===== config.mk =====
export PLATFORM = ihp-sg13g2
export DESIGN_NAME = crt_timing_controller_flat
export DESIGN_NICKNAME = d
export VERILOG_FILES = /design/src/rtl/crt_timing_pkg.sv /design/src/rtl/crt_timing_if.sv /design/src/rtl/crt_axis_counter.sv /design/src/rtl/crt_timing_controller.sv /design/src/flat_wrapper.sv
export SDC_FILE = /design/constraint.sdc
export NUM_CORES = 1
export LEC_CHECK = 0
export BUFFER_PORTS_ARGS = -buffer_cell sg13g2_buf_1
export CAP_MARGIN = 20
export CORE_ASPECT_RATIO = 1.25
export CORE_MARGIN = 17
export CORE_UTILIZATION = 56
export DETAILED_ROUTE_END_ITERATION = 16
export GPL_TIMING_DRIVEN = 1
export PLACE_DENSITY = 0.81
export RECOVER_POWER = 25
export SLEW_MARGIN = 10
export SYNTH_ARGS = -nofsm -noshare
export SYNTH_HDL_FRONTEND = slang
export SYNTH_SLANG_ARGS = --single-unit

===== constraint.sdc =====
create_clock -name CLK -period 1.4 [get_ports CLK]
set_input_delay 0.28 -clock CLK [delete_from_list [all_inputs] [get_ports CLK]]
set_output_delay 0.28 -clock CLK [all_outputs]
set_load 0.05 [all_outputs]

===== src/rtl/crt_timing_pkg.sv =====
// rtl/crt_timing_pkg.sv - shared raster timing constants, state encoding and helpers
package crt_timing_pkg;

  // 640x480@60 default raster
  localparam int DEF_H_ACTIVE = 640;
  localparam int DEF_H_FRONT  = 16;
  localparam int DEF_H_SYNC   = 96;
  localparam int DEF_H_BACK   = 48;
  localparam int DEF_V_ACTIVE = 480;
  localparam int DEF_V_FRONT  = 10;
  localparam int DEF_V_SYNC   = 2;
  localparam int DEF_V_BACK   = 33;
  localparam logic DEF_SYNC_ACTIVE = 1'b0;

  // Counter width; both axis totals must fit in it
  localparam int CNT_W = 10;

  typedef enum logic [1:0] {
    ST_IDLE  = 2'd0,
    ST_RUN   = 2'd1,
    ST_DRAIN = 2'd2
  } state_t;

  // Total count of one axis (active + porches + sync)
  function automatic int axis_total(input int active, input int front,
                                    input int sync, input int back);
    return active + front + sync + back;
  endfunction

endpackage


===== src/rtl/crt_timing_if.sv =====
// rtl/crt_timing_if.sv - raster control and timing output bundle
interface crt_timing_if;
  logic       PixelTick;
  logic       Enable;
  logic       HSync;
  logic       VSync;
  logic       VideoOn;
  logic [9:0] PixelX;
  logic [9:0] PixelY;
  logic       LineStart;
  logic       FrameStart;
  logic       Busy;

  // Timing controller side: consumes tick/enable, produces the raster
  modport master (
    input  PixelTick, Enable,
    output HSync, VSync, VideoOn, PixelX, PixelY, LineStart, FrameStart, Busy
  );

  // Clock generator / renderer side
  modport slave (
    output PixelTick, Enable,
    input  HSync, VSync, VideoOn, PixelX, PixelY, LineStart, FrameStart, Busy
  );
endinterface


===== src/rtl/crt_axis_counter.sv =====
// rtl/crt_axis_counter.sv - one raster axis: counter, wrap detect, sync/active window decode
module crt_axis_counter
  import crt_timing_pkg::*;
#(
  parameter int ACTIVE = DEF_H_ACTIVE,
  parameter int FRONT  = DEF_H_FRONT,
  parameter int SYNC   = DEF_H_SYNC,
  parameter int BACK   = DEF_H_BACK
) (
  input  logic             clk,
  input  logic             reset,
  input  logic             step,
  input  logic             clear,
  output logic [CNT_W-1:0] count,
  output logic             at_last,
  output logic             in_sync,
  output logic             in_active
);

  localparam int TOTAL = axis_total(ACTIVE, FRONT, SYNC, BACK);
  localparam logic [CNT_W-1:0] LAST    = CNT_W'(TOTAL - 1);
  localparam logic [CNT_W-1:0] SYNC_LO = CNT_W'(ACTIVE + FRONT);
  localparam logic [CNT_W-1:0] SYNC_HI = CNT_W'(ACTIVE + FRONT + SYNC);
  localparam logic [CNT_W-1:0] ACT_END = CNT_W'(ACTIVE);

  logic [CNT_W-1:0] count_next;

  assign at_last = (count == LAST);

  // Next count: clear holds at zero, step advances and wraps only at TOTAL-1
  always_comb begin
    count_next = count;
    if (clear) begin
      count_next = '0;
    end else if (step) begin
      count_next = at_last ? '0 : count + CNT_W'(1);
    end
  end

  // Window flags are decoded from the next count so they line up with count
  always_ff @(posedge clk) begin
    if (reset) begin
      count     <= '0;
      in_sync   <= 1'b0;
      in_active <= 1'b1;
    end else begin
      count     <= count_next;
      in_sync   <= (count_next >= SYNC_LO) && (count_next < SYNC_HI);
      in_active <= (count_next < ACT_END);
    end
  end

endmodule


===== src/rtl/crt_timing_controller.sv =====
// rtl/crt_timing_controller.sv - CRT raster sequencer with whole-frame start/stop
module crt_timing_controller
  import crt_timing_pkg::*;
#(
  parameter int   H_ACTIVE    = DEF_H_ACTIVE,
  parameter int   H_FRONT     = DEF_H_FRONT,
  parameter int   H_SYNC      = DEF_H_SYNC,
  parameter int   H_BACK      = DEF_H_BACK,
  parameter int   V_ACTIVE    = DEF_V_ACTIVE,
  parameter int   V_FRONT     = DEF_V_FRONT,
  parameter int   V_SYNC      = DEF_V_SYNC,
  parameter int   V_BACK      = DEF_V_BACK,
  parameter logic SYNC_ACTIVE = DEF_SYNC_ACTIVE
) (
  input  logic         CLK,
  input  logic         RESET,
  crt_timing_if.master bus
);

  state_t state, state_next;
  logic   h_step, v_step, clear;
  logic   h_last, v_last, frame_last;
  logic   h_sync_win, v_sync_win, h_act_win, v_act_win;
  logic   line_pulse, frame_pulse;
  logic   line_start_q, frame_start_q;
  logic [CNT_W-1:0] h_count, v_count;

  // Counters are pinned at zero while idle and only move on pixel ticks
  assign clear      = (state == ST_IDLE);
  assign h_step     = bus.PixelTick && (state != ST_IDLE);
  assign v_step     = h_step && h_last;
  assign frame_last = h_last && v_last;

  crt_axis_counter #(
    .ACTIVE(H_ACTIVE), .FRONT(H_FRONT), .SYNC(H_SYNC), .BACK(H_BACK)
  ) u_h_axis (
    .clk(CLK), .reset(RESET), .step(h_step), .clear(clear),
    .count(h_count), .at_last(h_last), .in_sync(h_sync_win), .in_active(h_act_win)
  );

  crt_axis_counter #(
    .ACTIVE(V_ACTIVE), .FRONT(V_FRONT), .SYNC(V_SYNC), .BACK(V_BACK)
  ) u_v_axis (
    .clk(CLK), .reset(RESET), .step(v_step), .clear(clear),
    .count(v_count), .at_last(v_last), .in_sync(v_sync_win), .in_active(v_act_win)
  );

  // Next state and strobe decode; Enable only matters at frame boundaries
  always_comb begin
    state_next  = state;
    line_pulse  = 1'b0;
    frame_pulse = 1'b0;
    if (bus.PixelTick) begin
      case (state)
        ST_IDLE: begin
          if (bus.Enable) begin
            state_next  = ST_RUN;
            line_pulse  = 1'b1;
            frame_pulse = 1'b1;
          end
        end
        ST_RUN, ST_DRAIN: begin
          if (frame_last) begin
            // A stop pending (DRAIN) or requested on this very tick ends here
            if (bus.Enable) begin
              state_next  = ST_RUN;
              line_pulse  = 1'b1;
              frame_pulse = 1'b1;
            end else begin
              state_next = ST_IDLE;
            end
          end else begin
            line_pulse = h_last;
            if ((state == ST_RUN) && !bus.Enable) begin
              state_next = ST_DRAIN;
            end
          end
        end
        default: state_next = ST_IDLE;
      endcase
    end
  end

  // State register and one-CLK strobes
  always_ff @(posedge CLK) begin
    if (RESET) begin
      state         <= ST_IDLE;
      line_start_q  <= 1'b0;
      frame_start_q <= 1'b0;
    end else begin
      state         <= state_next;
      line_start_q  <= line_pulse;
      frame_start_q <= frame_pulse;
    end
  end

  assign bus.PixelX     = h_count;
  assign bus.PixelY     = v_count;
  assign bus.Busy       = (state != ST_IDLE);
  assign bus.HSync      = h_sync_win ? SYNC_ACTIVE : ~SYNC_ACTIVE;
  assign bus.VSync      = v_sync_win ? SYNC_ACTIVE : ~SYNC_ACTIVE;
  assign bus.VideoOn    = h_act_win && v_act_win && (state != ST_IDLE);
  assign bus.LineStart  = line_start_q;
  assign bus.FrameStart = frame_start_q;

endmodule


===== src/flat_wrapper.sv =====
// flat-port wrapper written by rule: the top's interface ports become plain ports
module crt_timing_controller_flat import crt_timing_pkg::*;
#(
  parameter int   H_ACTIVE    = DEF_H_ACTIVE,
  parameter int   H_FRONT     = DEF_H_FRONT,
  parameter int   H_SYNC      = DEF_H_SYNC,
  parameter int   H_BACK      = DEF_H_BACK,
  parameter int   V_ACTIVE    = DEF_V_ACTIVE,
  parameter int   V_FRONT     = DEF_V_FRONT,
  parameter int   V_SYNC      = DEF_V_SYNC,
  parameter int   V_BACK      = DEF_V_BACK,
  parameter logic SYNC_ACTIVE = DEF_SYNC_ACTIVE
)
  (CLK, RESET, bus_PixelTick, bus_Enable, bus_HSync, bus_VSync, bus_VideoOn, bus_PixelX, bus_PixelY, bus_LineStart, bus_FrameStart, bus_Busy);
  crt_timing_if bus_i ();
  input  logic CLK;
  input  logic RESET;
  input wire logic [$bits(bus_i.PixelTick)-1:0] bus_PixelTick;
  input wire logic [$bits(bus_i.Enable)-1:0] bus_Enable;
  output wire logic [$bits(bus_i.HSync)-1:0] bus_HSync;
  output wire logic [$bits(bus_i.VSync)-1:0] bus_VSync;
  output wire logic [$bits(bus_i.VideoOn)-1:0] bus_VideoOn;
  output wire logic [$bits(bus_i.PixelX)-1:0] bus_PixelX;
  output wire logic [$bits(bus_i.PixelY)-1:0] bus_PixelY;
  output wire logic [$bits(bus_i.LineStart)-1:0] bus_LineStart;
  output wire logic [$bits(bus_i.FrameStart)-1:0] bus_FrameStart;
  output wire logic [$bits(bus_i.Busy)-1:0] bus_Busy;
  assign bus_i.PixelTick = bus_PixelTick;
  assign bus_i.Enable = bus_Enable;
  assign bus_HSync = bus_i.HSync;
  assign bus_VSync = bus_i.VSync;
  assign bus_VideoOn = bus_i.VideoOn;
  assign bus_PixelX = bus_i.PixelX;
  assign bus_PixelY = bus_i.PixelY;
  assign bus_LineStart = bus_i.LineStart;
  assign bus_FrameStart = bus_i.FrameStart;
  assign bus_Busy = bus_i.Busy;
  crt_timing_controller #(.H_ACTIVE(H_ACTIVE), .H_FRONT(H_FRONT), .H_SYNC(H_SYNC), .H_BACK(H_BACK), .V_ACTIVE(V_ACTIVE), .V_FRONT(V_FRONT), .V_SYNC(V_SYNC), .V_BACK(V_BACK), .SYNC_ACTIVE(SYNC_ACTIVE)) u_core (.CLK(CLK), .RESET(RESET), .bus(bus_i));
endmodule

; ---- After elaboration in Yosys (flattened, before gate mapping)
; Cells that the tools add are included.
[op_classes]
add_sub_neg = 2
n_lt_le_gt_ge = 6
eq_ne = 6
muxes = 18
n_bitwise = 1
n_reduce_logical = 14
[ops]
columns = cell, n
row1 = $mux 10, 6
row2 = $add 10x1->10 const B, 2
row3 = $eq 10x10->1 const B, 2
row4 = $lt 10x10->1 const B, 2
row5 = $lt 10x9->1 const B, 2
row6 = $ge 10x10->1 const B, 1
row7 = $ge 10x9->1 const B, 1
row8 = $logic_and 1x1->1, 8
row9 = $mux 1, 6
row10 = $mux 2, 3
row11 = $pmux 1 s2, 2
row12 = $pmux 2 s2, 1
row13 = $reduce_or 2->1, 2
row14 = $ne 3x1->1 const B, 1
row15 = $reduce_and 3->1, 1
row16 = $eq 2x1->1 const B, 1
row17 = $eq 2x2->1 const B, 1
row18 = $logic_not 2->1, 1
row19 = $ne 2x2->1 const B, 1
row20 = $reduce_bool 2->1, 1
row21 = $logic_not 1->1, 1
row22 = $not 1->1, 1
[totals]
register_bits = 28
in_bits = 4
out_inout_bits = 26
elab_cells = 56

; ---- Depth between registers and ports, before layout
; Gate-level depths: netlist (run 1).
[logic_depth]
depth_word = 7
mapped_depth = 8
ltp_nobuf = 5

; ---- Hierarchy
; A second synthesis (run 1) with hierarchy kept.
[unflattened]
hier_cells = 170
hier_area_um2 = 2785.0
[by_module_without_submodules]
columns = mod, instances, cells_each, area_each_um2
row1 = crt_axis_counter (u_core.u_h_axis), 1, 69, 1172.1
row2 = crt_axis_counter (u_core.u_v_axis), 1, 67, 1150.3
row3 = crt_timing_controller, 1, 34, 462.7

; ---- Worst setup path after synthesis (run 1)
; Ideal clock, no wire load.
[synth_timing]
path_type = register -> register
startpoint = reg u_core.u_h_axis.count[4]
endpoint = reg u_core.u_v_axis.in_sync
arrival_time_ns = 1.260
required_ns = 1.261
slack_ns = 0.001
path_stages_with_launch = 7
path_buffers = 1
synth_period_minus_slack_ns = 1.399
path_cell_list = dfrbpq_1 nor2b_1 nand4_1 buf_1 nor3_1 mux2_1 nor4_1
[synth_between]
elab_chain_len = 6
word_cells_on_any_way = 7
[synth_lines]
columns = item, line
row1 = "start, declared", crt_axis_counter.sv:14  ; output logic [CNT_W-1:0] count,
row2 = "start signal, assigned", crt_axis_counter.sv:47  ; count <= count_next;
row3 = $eq 10x10->1 *, crt_axis_counter.sv:28  ; assign at_last = (count == LAST);
row4 = $logic_and 1x1->1 *, crt_timing_controller.sv:31  ; assign v_step = h_step && h_last;
row5 = $mux 10 *, crt_axis_counter.sv:35  ; end else if (step) begin
row6 = $mux 10 *, crt_axis_counter.sv:33  ; if (clear) begin
row7 = $ge 10x9->1 / $lt 10x9->1 (equally long branches), crt_axis_counter.sv:48  ; in_sync <= (count_next >= SYNC_LO) && (count_next < SYNC_HI);
row8 = $logic_and 1x1->1 *, crt_axis_counter.sv:48
row9 = "end signal, assigned", crt_axis_counter.sv:48
row10 = "end, declared", crt_axis_counter.sv:16  ; output logic in_sync,
; Mark *: on every way between the ends. The rest lies on a longest branch, timed or not.
; A chain may end at the register's enable or synchronous reset.

; ---- Worst setup path in the final report (run 1)
[layout_timing]
startpoint = reg u_core.u_h_axis.count[7]
endpoint = reg u_core.u_v_axis.count[8]
[layout_between]
elab_chain_len = 4
[layout_lines]
columns = item, line
row1 = $eq 10x10->1, crt_axis_counter.sv:28
row2 = $logic_and 1x1->1, crt_timing_controller.sv:31
row3 = $mux 10, crt_axis_counter.sv:35
row4 = $mux 10, crt_axis_counter.sv:33
row5 = "end signal, assigned", crt_axis_counter.sv:47
row6 = "end, declared", crt_axis_counter.sv:14
; Every way passes these cells.

==> qor.yml, run 1 <==
num_tap_cells: 0
finalCritPeriodShare: 0.918
start_util: 0.598
clk_latency_ns: 0.19
dp_hpwl_mm: 4.31
syn2layout_area_growth_pct: 18.8
wirelength_mm: 5.39
gp_congestion: 0.475
synth_area_mm2: 0.00286
critPathCaptureType: "flip-flop"
die_area_mm2: 0.0112
vdd_drop_max_mv: 3.79
worst_slew_pin_slew_ns: 0.267
min_period_ns: 1.28
synthFlopType: "dfrbpq_1"
layout_common_cells: "buf_1, dfrbpq_1, tiehi"
grt_pass1_wl_mm: 8.95
ys_warn_count: 1
first_iter_violations: 183
die_height_um: 114
worstHoldStart: "RESET"
ys_seq_area_frac: 0.479
io_buffers: 29
cts_tree: "built"
netlist_instances: 183
grt_remaining_overflow: 0
final_antenna_net_count: 0
vias: 1502
start_kind: "flip-flop"
arrival_ns: 1.36
setup_viol: 0
cellPowerDensity_mw_per_mm2: 424
rsz0062_at_grt: "no"
fmax_ghz: 0.778
fin_nets: 259
ios: 30
grt_usage: 0.0738
hold_path.class: "input port to flip-flop"
vias_per_cell: 5.94
rows: 20
crit_path_start: "u_core.u_h_axis.count[7]"
die_w_um: 98.0
drt-wirelength-per-cell_um: 21.3
required_ns: 1.47
maxSlewHeadroom: 0.894
core_mm2: 0.00479
path_clk_slew_ns: 0.05
drv_slew: 0
antenna_found_initial: 0
clockBufferDepth: 2
dp_cells: 247
synth-xor-area-share: 0.0811
crit_type: "flip-flop to flip-flop"
numClockSinks: 28
drv_fanout: 0
ctsHtreeMaxLevel: 2
fin_tns_setup_ns: 0
synth_cell_types: 28
maxCapViolCount: 0
final-instance-count-excl-fill: 253
insertedDiodeCount: 0
muxShareOfSynthArea: 0.0127
drc: 0
numCtsBuffers: 5
syn_area_per_cell_um2: 15.6
cts_root_buf: "buf_4"
yosys.area_share.simple: 0.297
finalHoldViolCount: 0
drtPass1Iterations: 4
fin_skew_ns: 0.00176
hold_buffers: 0
synth-seq-cells: 28
synth_compound_gate_area_share: 0.0779
grt_pass1_vias: 1472
crit_path_max_fanout: 8
final_common_cell: "buf_1"
synth_comb_area_leader: "simple AND/OR/NAND/NOR gates"
status: "complete, no violations"
grt_max_degree: 9
power_leakage_uw: 0.0988
timing.rr.start: "u_core.u_h_axis.count[7]"
layout-drive-gt1-share: 0.0316
-- final timing paths --
path                               to  slack, ns  cells after the start
max          u_core.u_v_axis.count[8]       0.12                      6
max reg2reg  u_core.u_v_axis.count[8]       0.12                      6
min                   u_core.state[1]       0.25                      2
min reg2reg   u_core.u_v_axis.in_sync       0.36                      2
-- what timing repair did --
action / in CTS / in global routing
setup endpoints to repair: 0 / 3
endpoints found under the hold margin: 0 / 0
setup buffers: 0 / 1
resized for setup: 0 / 1
-- routing by layer --
| metal | GRT usage | wire length, um | vias to the layer above |
|---|---|---|---|
| Metal3 | 0.0978 | 2090 | 75 |
| Metal4 | 0.00136 | 334 | 0 |
| Metal5 | 0 | 0 | - |
| Metal1 | - | - | 767 |
| Metal2 | 0.212 | 2960 | 660 |
-- registers in the layout (all words and copies together) (netlist names) --
register,flops
u_core.u_h_axis.in_active,1
u_core.state,2
u_core.u_h_axis.in_sync,1
u_core.u_v_axis.in_active,1
u_core.u_v_axis.count,10
u_core.bus.LineStart,1
u_core.u_v_axis.in_sync,1
u_core.bus.FrameStart,1
u_core.u_h_axis.count,10
-- power by group --
part           switching [uW]  internal [uW]
Combinational            52.6           18.0
Clock                     158            132
Sequential               4.52           1080
-- critical path, cell delays in order, from the launching register on --
cell      delay (ns)
dfrbpq_1        0.24
nor2b_1         0.10
nand4_1         0.13
buf_1           0.17
nor4_2          0.25
nand4_1         0.17
a21oi_1         0.09
-- cell usage after synthesis (3+ instances only) --
master	n	area, um2
nand2b_1	3	27.2
inv_1	11	59.9
xor2_1	5	72.6
nor2_1	23	167
buf_1	3	21.8
xnor2_1	11	160
and2_1	5	45.4
nand2_1	12	87.1
dfrbpq_1	28	1370
buf_2	5	45.4
or2_1	4	36.3
nand4_1	12	131
nor3_1	10	90.7
a21oi_1	9	81.6
nor4_1	8	87.1
nand3_1	7	63.5
o21ai_1	10	90.7
nor2b_1	3	27.2
-- stage by stage --
stage	total power (uW)	area [um2]	utilization	hold slack, ns	setup WS (ns)
floorplan	1150	3060	-	0.333	0.000559
global placement	1160	3310	0.691	0.341	0.0970
detailed placement	1170	3310	0.691	0.347	0.0478
CTS	1450	3380	0.706	0.245	0.0627
global route	1480	3400	0.710	0.251	0.00646
finish	1440	3400	0.710	0.252	0.115
-- kinds of logic (layout without fill, tap and decap cells) --
logic type | Yosys count | after routing
compound gates | 23 | 23
xor+xnor | 16 | 16
buf+inv | 20 | 63
flops | 28 | 28
mux | 2 | 2
other cells | 1 | 28
simple gates | 93 | 93
-- area by class of cell --
type                    instances  area (um2)
repair buffers                 47         348
fillers                       232        1390
flip-flops and latches         28        1370
inverters                      11        59.9
multi-input cells             134        1340
tie cells                      28         203
clock buffers                   5        72.6
Note: power is estimated with default switching activity, not from simulation.
==> run 2: changes to the inputs <==
==> constraint.sdc (replaced) <==
create_clock -name CLK -period 1.2 [get_ports CLK]
set_input_delay 0.24 -clock CLK [delete_from_list [all_inputs] [get_ports CLK]]
set_output_delay 0.24 -clock CLK [all_outputs]
set_load 0.05 [all_outputs]
==> run 2 against run 1 <==
  * Non-clock buffer count up 34
  * Design area up 13%
  * Power up 21%
  * Largest cell class is now multi-input combinational cells
  * Clock-buffer cell count up 3
  * Clock power up 33%
  * Sequential share of layout area down 4.1 points
  * Core utilization up 9.2 points
  * Cell count up 15%
  * First-iteration DRC count down 23%
  * Worst setup slack worse by 0.10 ns
  * Via count up 10%
==> qor.yml, run 2 (synthesis results as in run 1) <==
pwr-share-clk: 0.221  # +0.020
worstHoldStart: "RESET"
drt-wirelength-per-cell_um: 20.9  # -1.9%
first_iter_violations: 140  # -23%
p_comb_frac: 0.058  # +0.009
seqPwrFrac: 0.721  # -0.029
drtPass1Iterations: 4  # unchanged
hold_depth: 2  # unchanged
cts_root_buf: "buf_4"
final_common_cell: "buf_1"
required_ns: 1.29  # -0.18 ns
cts_tree: "built"
layout-drive-gt1-share: 0.155  # +0.124
drv_fanout: 0  # unchanged
timing.rr.start: "u_core.u_h_axis.count[4]"
critPathCaptureType: "flip-flop"
ctsHtreeMaxLevel: 2  # unchanged
vias: 1654  # +10%
setup_viol: 0  # unchanged
whs_endpoint: "u_core.state[1]"
r2r_end: "u_core.state[0]"
dp_hpwl_mm: 4.48  # +3.9%
die_w_um: 98.0  # unchanged
io_buffers: 29  # unchanged
power.switching_uw: 276  # +28%
fmax_ghz: 0.842  # +8.2%
reg2reg_depth: 7  # +1
ios: 30  # unchanged
core_mm2: 0.00479  # unchanged
layout_common_cells: "buf_1, tiehi, nor2_1"
maxCapViolCount: 0  # unchanged
arrival_ns: 1.27  # -0.09 ns
crit_path_max_fanout: 5  # -3
path_clk_slew_ns: 0.05  # about the same
clockBufferDepth: 2  # unchanged
grt_pass1_wl_mm: 9.18  # +2.6%
start_kind: "flip-flop"
p_int_uw: 1470  # +20%
grt_usage: 0.0758  # +0.00202
die_height_um: 114  # unchanged
min_period_ns: 1.19  # -0.0969 ns
numCtsBuffers: 5  # unchanged
maxSlewHeadroom: 0.908  # +0.0146
whs_ns: 0.212  # -0.0392 ns
worst_slew_pin_slew_ns: 0.230  # -0.0366 ns
r2r_slack_ns: 0.01  # -0.10 ns
rsz0062_at_grt: "yes"
final_util: 0.802  # +0.0920
vias_per_cell: 5.70  # -3.9%
fin_skew_ns: 0.00544  # +0.00368 ns
grt_remaining_overflow: 0  # unchanged
syn2layout_area_growth_pct: 34.2
crit_type: "flip-flop to flip-flop"
status: "complete, no violations"
drc: 0  # unchanged
gp_congestion: 0.474  # -0.23%
grt_max_degree: 9  # unchanged
hold_buffers: 0  # unchanged
cellPowerDensity_mw_per_mm2: 456  # +7.4%
fill_cells: 206  # -11%
hold_path.class: "input port to flip-flop"
drv_slew: 0  # unchanged
power_leakage_uw: 0.0764  # -23%
finalCritPeriodShare: 0.990  # +0.0722
clk_latency_ns: 0.20  # about the same
vdd_drop_max_mv: 4.08  # +7.7%
die_area_mm2: 0.0112  # unchanged
fin_nets: 293  # +13%
final_antenna_net_count: 0  # unchanged
num_tap_cells: 0  # unchanged
start_util: 0.598  # unchanged
rows: 20  # unchanged
numClockSinks: 28  # unchanged
grt_pass1_vias: 1499  # +1.8%
finalHoldViolCount: 0  # unchanged
wirelength_mm: 6.06  # +12%
biggestRegsByFlops: "u_core.u_h_axis.count x10, u_core.u_v_axis.count x10, u_core.state x2"
swShare: 0.158  # +0.00887
antenna_found_initial: 0  # unchanged
insertedDiodeCount: 0  # unchanged
power.total_uw: 1750  # +21%
[run 2: cell types whose count changed in the layout (fill, tap and decap cells not counted), sizes merged]
cell,change
buf,+37
[run 2: layout make-up]
cell class / instances / area [um2] / area share
Clock buffer: 8 / 94.3 / 0.0246
Sequential cell: 28 / 1390 / 0.362
Timing Repair Buffer: 81 / 646 / 0.168
Multi-Input combinational cell: 134 / 1450 / 0.376
Inverter: 11 / 59.9 / 0.0156
Tie cell: 28 / 203 / 0.0529
[run 2: critical path, stage by stage, from the launching register on]
cell and delay, ns:
dfrbpq_2 0.20, nor2b_2 0.11, nand4_1 0.10, buf_4 0.12
buf_1 0.08, or3_1 0.20, o21ai_1 0.13, a21o_1 0.14
[run 2: timing repair]
action | CTS | global route
pin swaps | 1 | 18
setup buffers | 0 | 18
resized for setup | 4 | 20
setup endpoints to repair | 4 | 17
[run 2: metrics by stage]
stage	worst slack [ns]	cells	TNS (ns)	area, um2
6_report	0.0121	290	0	3840
5_1_grt	-0.0927	290	-0.660	3840
4_1_cts	0.00184	272	0	3610
3_5_place_dp	-0.0688	264	-0.268	3510
3_3_place_gp	-0.0292	264	-0.0390	3510
2_1_floorplan	-0.00965	210	-0.0316	3130
[run 2: how the worst max path moves through the flow]
| stage | start | endpoint |
|---|---|---|
| after global placement | bus_PixelTick | u_core.u_h_axis.in_sync |
| after global routing | u_core.u_h_axis.count[5] | u_core.state[0] |
| after detailed placement | bus_PixelTick | u_core.u_h_axis.in_sync |
| after floorplan | u_core.u_h_axis.count[1] | u_core.u_v_axis.in_sync |
| final | u_core.u_h_axis.count[4] | u_core.state[0] |
| after CTS | u_core.u_h_axis.count[4] | u_core.u_v_axis.count[7] |
[run 2: power groups by stage]
stage / Combinational, uW / Clock [uW] / Sequential (uW)
after floorplan: 54.4 / 0 / 1290
after global routing: 112 / 423 / 1260
after global placement: 84.1 / 0 / 1280
after detailed placement: 86.6 / 0 / 1280
final: 102 / 387 / 1260
after CTS: 89.7 / 393 / 1260
[run 2: per-layer routing]
metal   wire [um]  global-route usage  part of all wire  vias up
Metal5          0                   0                 0        -
Metal4        537             0.00452             0.089        0
Metal3       2210               0.101              0.37      103
Metal2       3310               0.214              0.55      703
Metal1          -                   -                 -      848
==> run 3: changes to the inputs <==
--- a/config.mk
+++ b/config.mk
@@ -5,11 +5,12 @@
 export SDC_FILE = /design/constraint.sdc
 export NUM_CORES = 1
 export LEC_CHECK = 0
+export ABC_AREA = 1
 export BUFFER_PORTS_ARGS = -buffer_cell sg13g2_buf_1
 export CAP_MARGIN = 20
 export CORE_ASPECT_RATIO = 1.25
 export CORE_MARGIN = 17
-export CORE_UTILIZATION = 56
+export CORE_UTILIZATION = 55
 export DETAILED_ROUTE_END_ITERATION = 16
 export GPL_TIMING_DRIVEN = 1
 export PLACE_DENSITY = 0.81
==> run 3 against run 2 <==
  * The flow now finishes with violations (setup timing)
  * Power increased by 19%
  * Sequential share of layout area shrank 1.5 points
  * Cell count increased by 13%
  * Global-route usage increased by 0.64 points
  * Worst setup slack worse by 0.29 ns
  * Design area is 4.1% higher
  * Clock power barely moved
  * Via count up 4.2%
  * Non-clock buffer count grew 33
  * Synthesized cell count down 2.2%
==> qor.yml, run 3 <==
ys_warn_count: 1  # unchanged
wirelength_mm: 6.44  # +6.2%
r2r_slack_ns: -0.28  # -0.29 ns
r2r_end: "u_core.u_v_axis.in_sync"
cellPowerDensity_mw_per_mm2: 522  # +15%
hold_depth: 3  # +1
io_buffers: 29  # unchanged
synth_area_mm2: 0.00265  # -7.4%
grt_remaining_overflow: 0  # unchanged
grt_pass1_wl_mm: 9.56  # +4.2%
core_mm2: 0.00464  # -3.0%
worst_slew_pin_slew_ns: 0.227  # -0.00273 ns
pwr-share-clk: 0.184  # -0.037
timing.rr.start: "u_core.u_h_axis.count[7]"
netlist_instances: 179  # -2.2%
synth_area_leaders: "dfrbpq_1, nor2_1, nand2_1, nand3_1, nor3_1"
hold_path.class: "input port to flip-flop"
syn2layout_area_growth_pct: 50.8
clk_latency_ns: 0.20  # about the same
finalCritPeriodShare: 1.23  # +0.242
muxShareOfSynthArea: 0  # -0.0127
cts_tree: "built"
maxSlewHeadroom: 0.909  # +0.00109
yosys.area_share.simple: 0.358  # +0.0605
power_leakage_uw: 0.0689  # -9.8%
grt_usage: 0.0822  # +0.00637
dp_hpwl_mm: 4.31  # -3.8%
vdd_drop_max_mv: 4.23  # +3.7%
crit_path_start: "u_core.u_h_axis.count[7]"
ios: 30  # unchanged
start_util: 0.571  # -0.0266
maxCapViolCount: 0  # unchanged
critPathCaptureType: "flip-flop"
p_int_uw: 1630  # +11%
syn_area_per_cell_um2: 14.8  # -5.3%
path_clk_slew_ns: 0.05  # about the same
post-synth-top-count-cell: "dfrbpq_1"
numCtsBuffers: 5  # unchanged
ys_seq_area_frac: 0.517  # +0.0380
die_height_um: 112  # -2.0%
drc: 0  # unchanged
power.total_uw: 2090  # +19%
final_common_cell: "buf_1"
crit_path_max_fanout: 3  # -2
layout-drive-gt1-share: 0.214  # +0.0589
seqPwrFrac: 0.618  # -0.103
grt_pass1_vias: 1613  # +7.6%
min_period_ns: 1.48  # +0.291 ns
antenna_found_initial: 0  # unchanged
cts_root_buf: "buf_4"
final_antenna_net_count: 0  # unchanged
p_comb_frac: 0.198  # +0.140
whs_endpoint: "u_core.bus.FrameStart"
reg2reg_depth: 12  # +5
whs_ns: 0.269  # +0.0567 ns
vias: 1723  # +4.2%
drt-wirelength-per-cell_um: 19.7  # -5.8%
rsz0062_at_grt: "yes"
hold_buffers: 0  # unchanged
fill_cells: 159  # -23%
swShare: 0.218  # +0.0600
vias_per_cell: 5.27  # -7.6%
synth-seq-cells: 28  # unchanged
fin_nets: 330  # +13%
insertedDiodeCount: 0  # unchanged
synth-xor-area-share: 0.0164  # -0.0647
setup_viol: 22  # +22
rows: 20  # unchanged
layout_setup_ws_ns: -0.279  # -0.291 ns
synthFlopType: "dfrbpq_1"
netlist_top_cells_count: "dfrbpq_1, nor2_1, inv_1"
synth_top_cell_by_area: "dfrbpq_1"
first_iter_violations: 147  # +5.0%
synth_compound_gate_area_share: 0.0547  # -0.0232
gp_congestion: 0.480  # +1.3%
num_tap_cells: 0  # unchanged
layout_common_cells: "buf_1, tiehi, inv_1, dfrbpq_1, nor2_1"
crit_type: "flip-flop to flip-flop"
power.switching_uw: 455  # +65%
die_area_mm2: 0.0107  # -3.9%
post_dp_cell_area_mm2: 0.00357  # +1.9%
start_kind: "flip-flop"
synth_cell_types: 23  # -18%
grt_max_degree: 9  # unchanged
yosysTopAreaCellShare: 0.517  # +0.0380
ctsHtreeMaxLevel: 2  # unchanged
synth_comb_area_leader: "simple AND/OR/NAND/NOR gates"
fin_skew_ns: 0.00453  # -0.000906 ns
clockBufferDepth: 2  # unchanged
status: "finished, violations left"
fmax_ghz: 0.676  # -20%
die_w_um: 96.1  # -1.9%
required_ns: 1.28  # about the same
biggestRegsByFlops: "u_core.u_h_axis.count x10, u_core.u_v_axis.count x10, u_core.state x2"
worstHoldStart: "bus_Enable"
drv_fanout: 0  # unchanged
design_area_mm2: 0.00400  # +4.1%
numClockSinks: 28  # unchanged
arrival_ns: 1.56  # +0.29 ns
violations: "setup timing"
drtPass1Iterations: 4  # unchanged
drv_slew: 0  # unchanged
finalHoldViolCount: 0  # unchanged
## run 3: power groups by stage
stage          sequential [uW]  combinational [uW]  clock, uW
6_report                  1290                 413        385
3_5_place_dp              1310                 318          0
2_1_floorplan             1330                 165          0
3_3_place_gp              1310                 315          0
5_1_grt                   1290                 446        434
4_1_cts                   1290                 355        395
## run 3: worst max-delay path, stage by stage, from the launching register on
cell	delay, ns
dfrbpq_2	0.20
nor2_1	0.07
nand3_1	0.12
nor2_2	0.10
nand3_1	0.12
nor3_2	0.13
nand3_1	0.13
buf_2	0.11
nor3_2	0.09
nand3_1	0.11
nand2_2	0.07
nand2_2	0.05
nor2b_2	0.04
## run 3: metal layers
| metal | wire [um] | up-vias | GRT usage | share of wire |
|---|---|---|---|---|
| Metal2 | 3390 | 740 | 0.233 | 0.53 |
| Metal5 | 37 | - | 0 | 0.0057 |
| Metal1 | - | 876 | - | - |
| Metal3 | 2330 | 104 | 0.110 | 0.36 |
| Metal4 | 673 | 3 | 0.00422 | 0.10 |
## run 3: layout make-up
type | instances | area, um2 | share of cell area
flip-flops and latches | 28 | 1390 | 0.348
multi-input cells | 126 | 1270 | 0.319
repair buffers | 114 | 893 | 0.223
tie cells | 28 | 203 | 0.0508
inverters | 23 | 145 | 0.0363
clock buffers | 8 | 94.3 | 0.0236
## run 3: worst max-delay path by stage
stage / end / slack, ns / cells after the start
floorplan: u_core.u_v_axis.in_sync / -0.24 / 12
global placement: u_core.u_v_axis.in_active / -0.25 / 12
detailed placement: u_core.u_v_axis.in_active / -0.27 / 12
CTS: u_core.u_v_axis.in_active / -0.20 / 13
global route: u_core.state[0] / -0.43 / 12
finish: u_core.u_v_axis.in_sync / -0.28 / 12
## run 3: through the flow
step	utilization	std cells	setup TNS (ns)	setup slack, ns
6_report	0.861	327	-3.06	-0.279
3_5_place_dp	0.769	299	-2.61	-0.271
3_3_place_gp	0.769	299	-2.24	-0.254
2_1_floorplan	-	206	-1.61	-0.236
4_1_cts	0.835	320	-1.38	-0.196
5_1_grt	0.861	327	-5.77	-0.425
## run 3: what timing repair did
action	in CTS	in global routing
gates cloned	0	0
setup buffers	14	14
pin swaps	11	13
gates resized for setup	27	17
endpoints found under the setup margin	20	24
## run 3: kinds of logic after synthesis
group	Yosys count
simple gates	107
flops	28
buf+inv	24
compound gates	16
xor+xnor	3
other cells	1
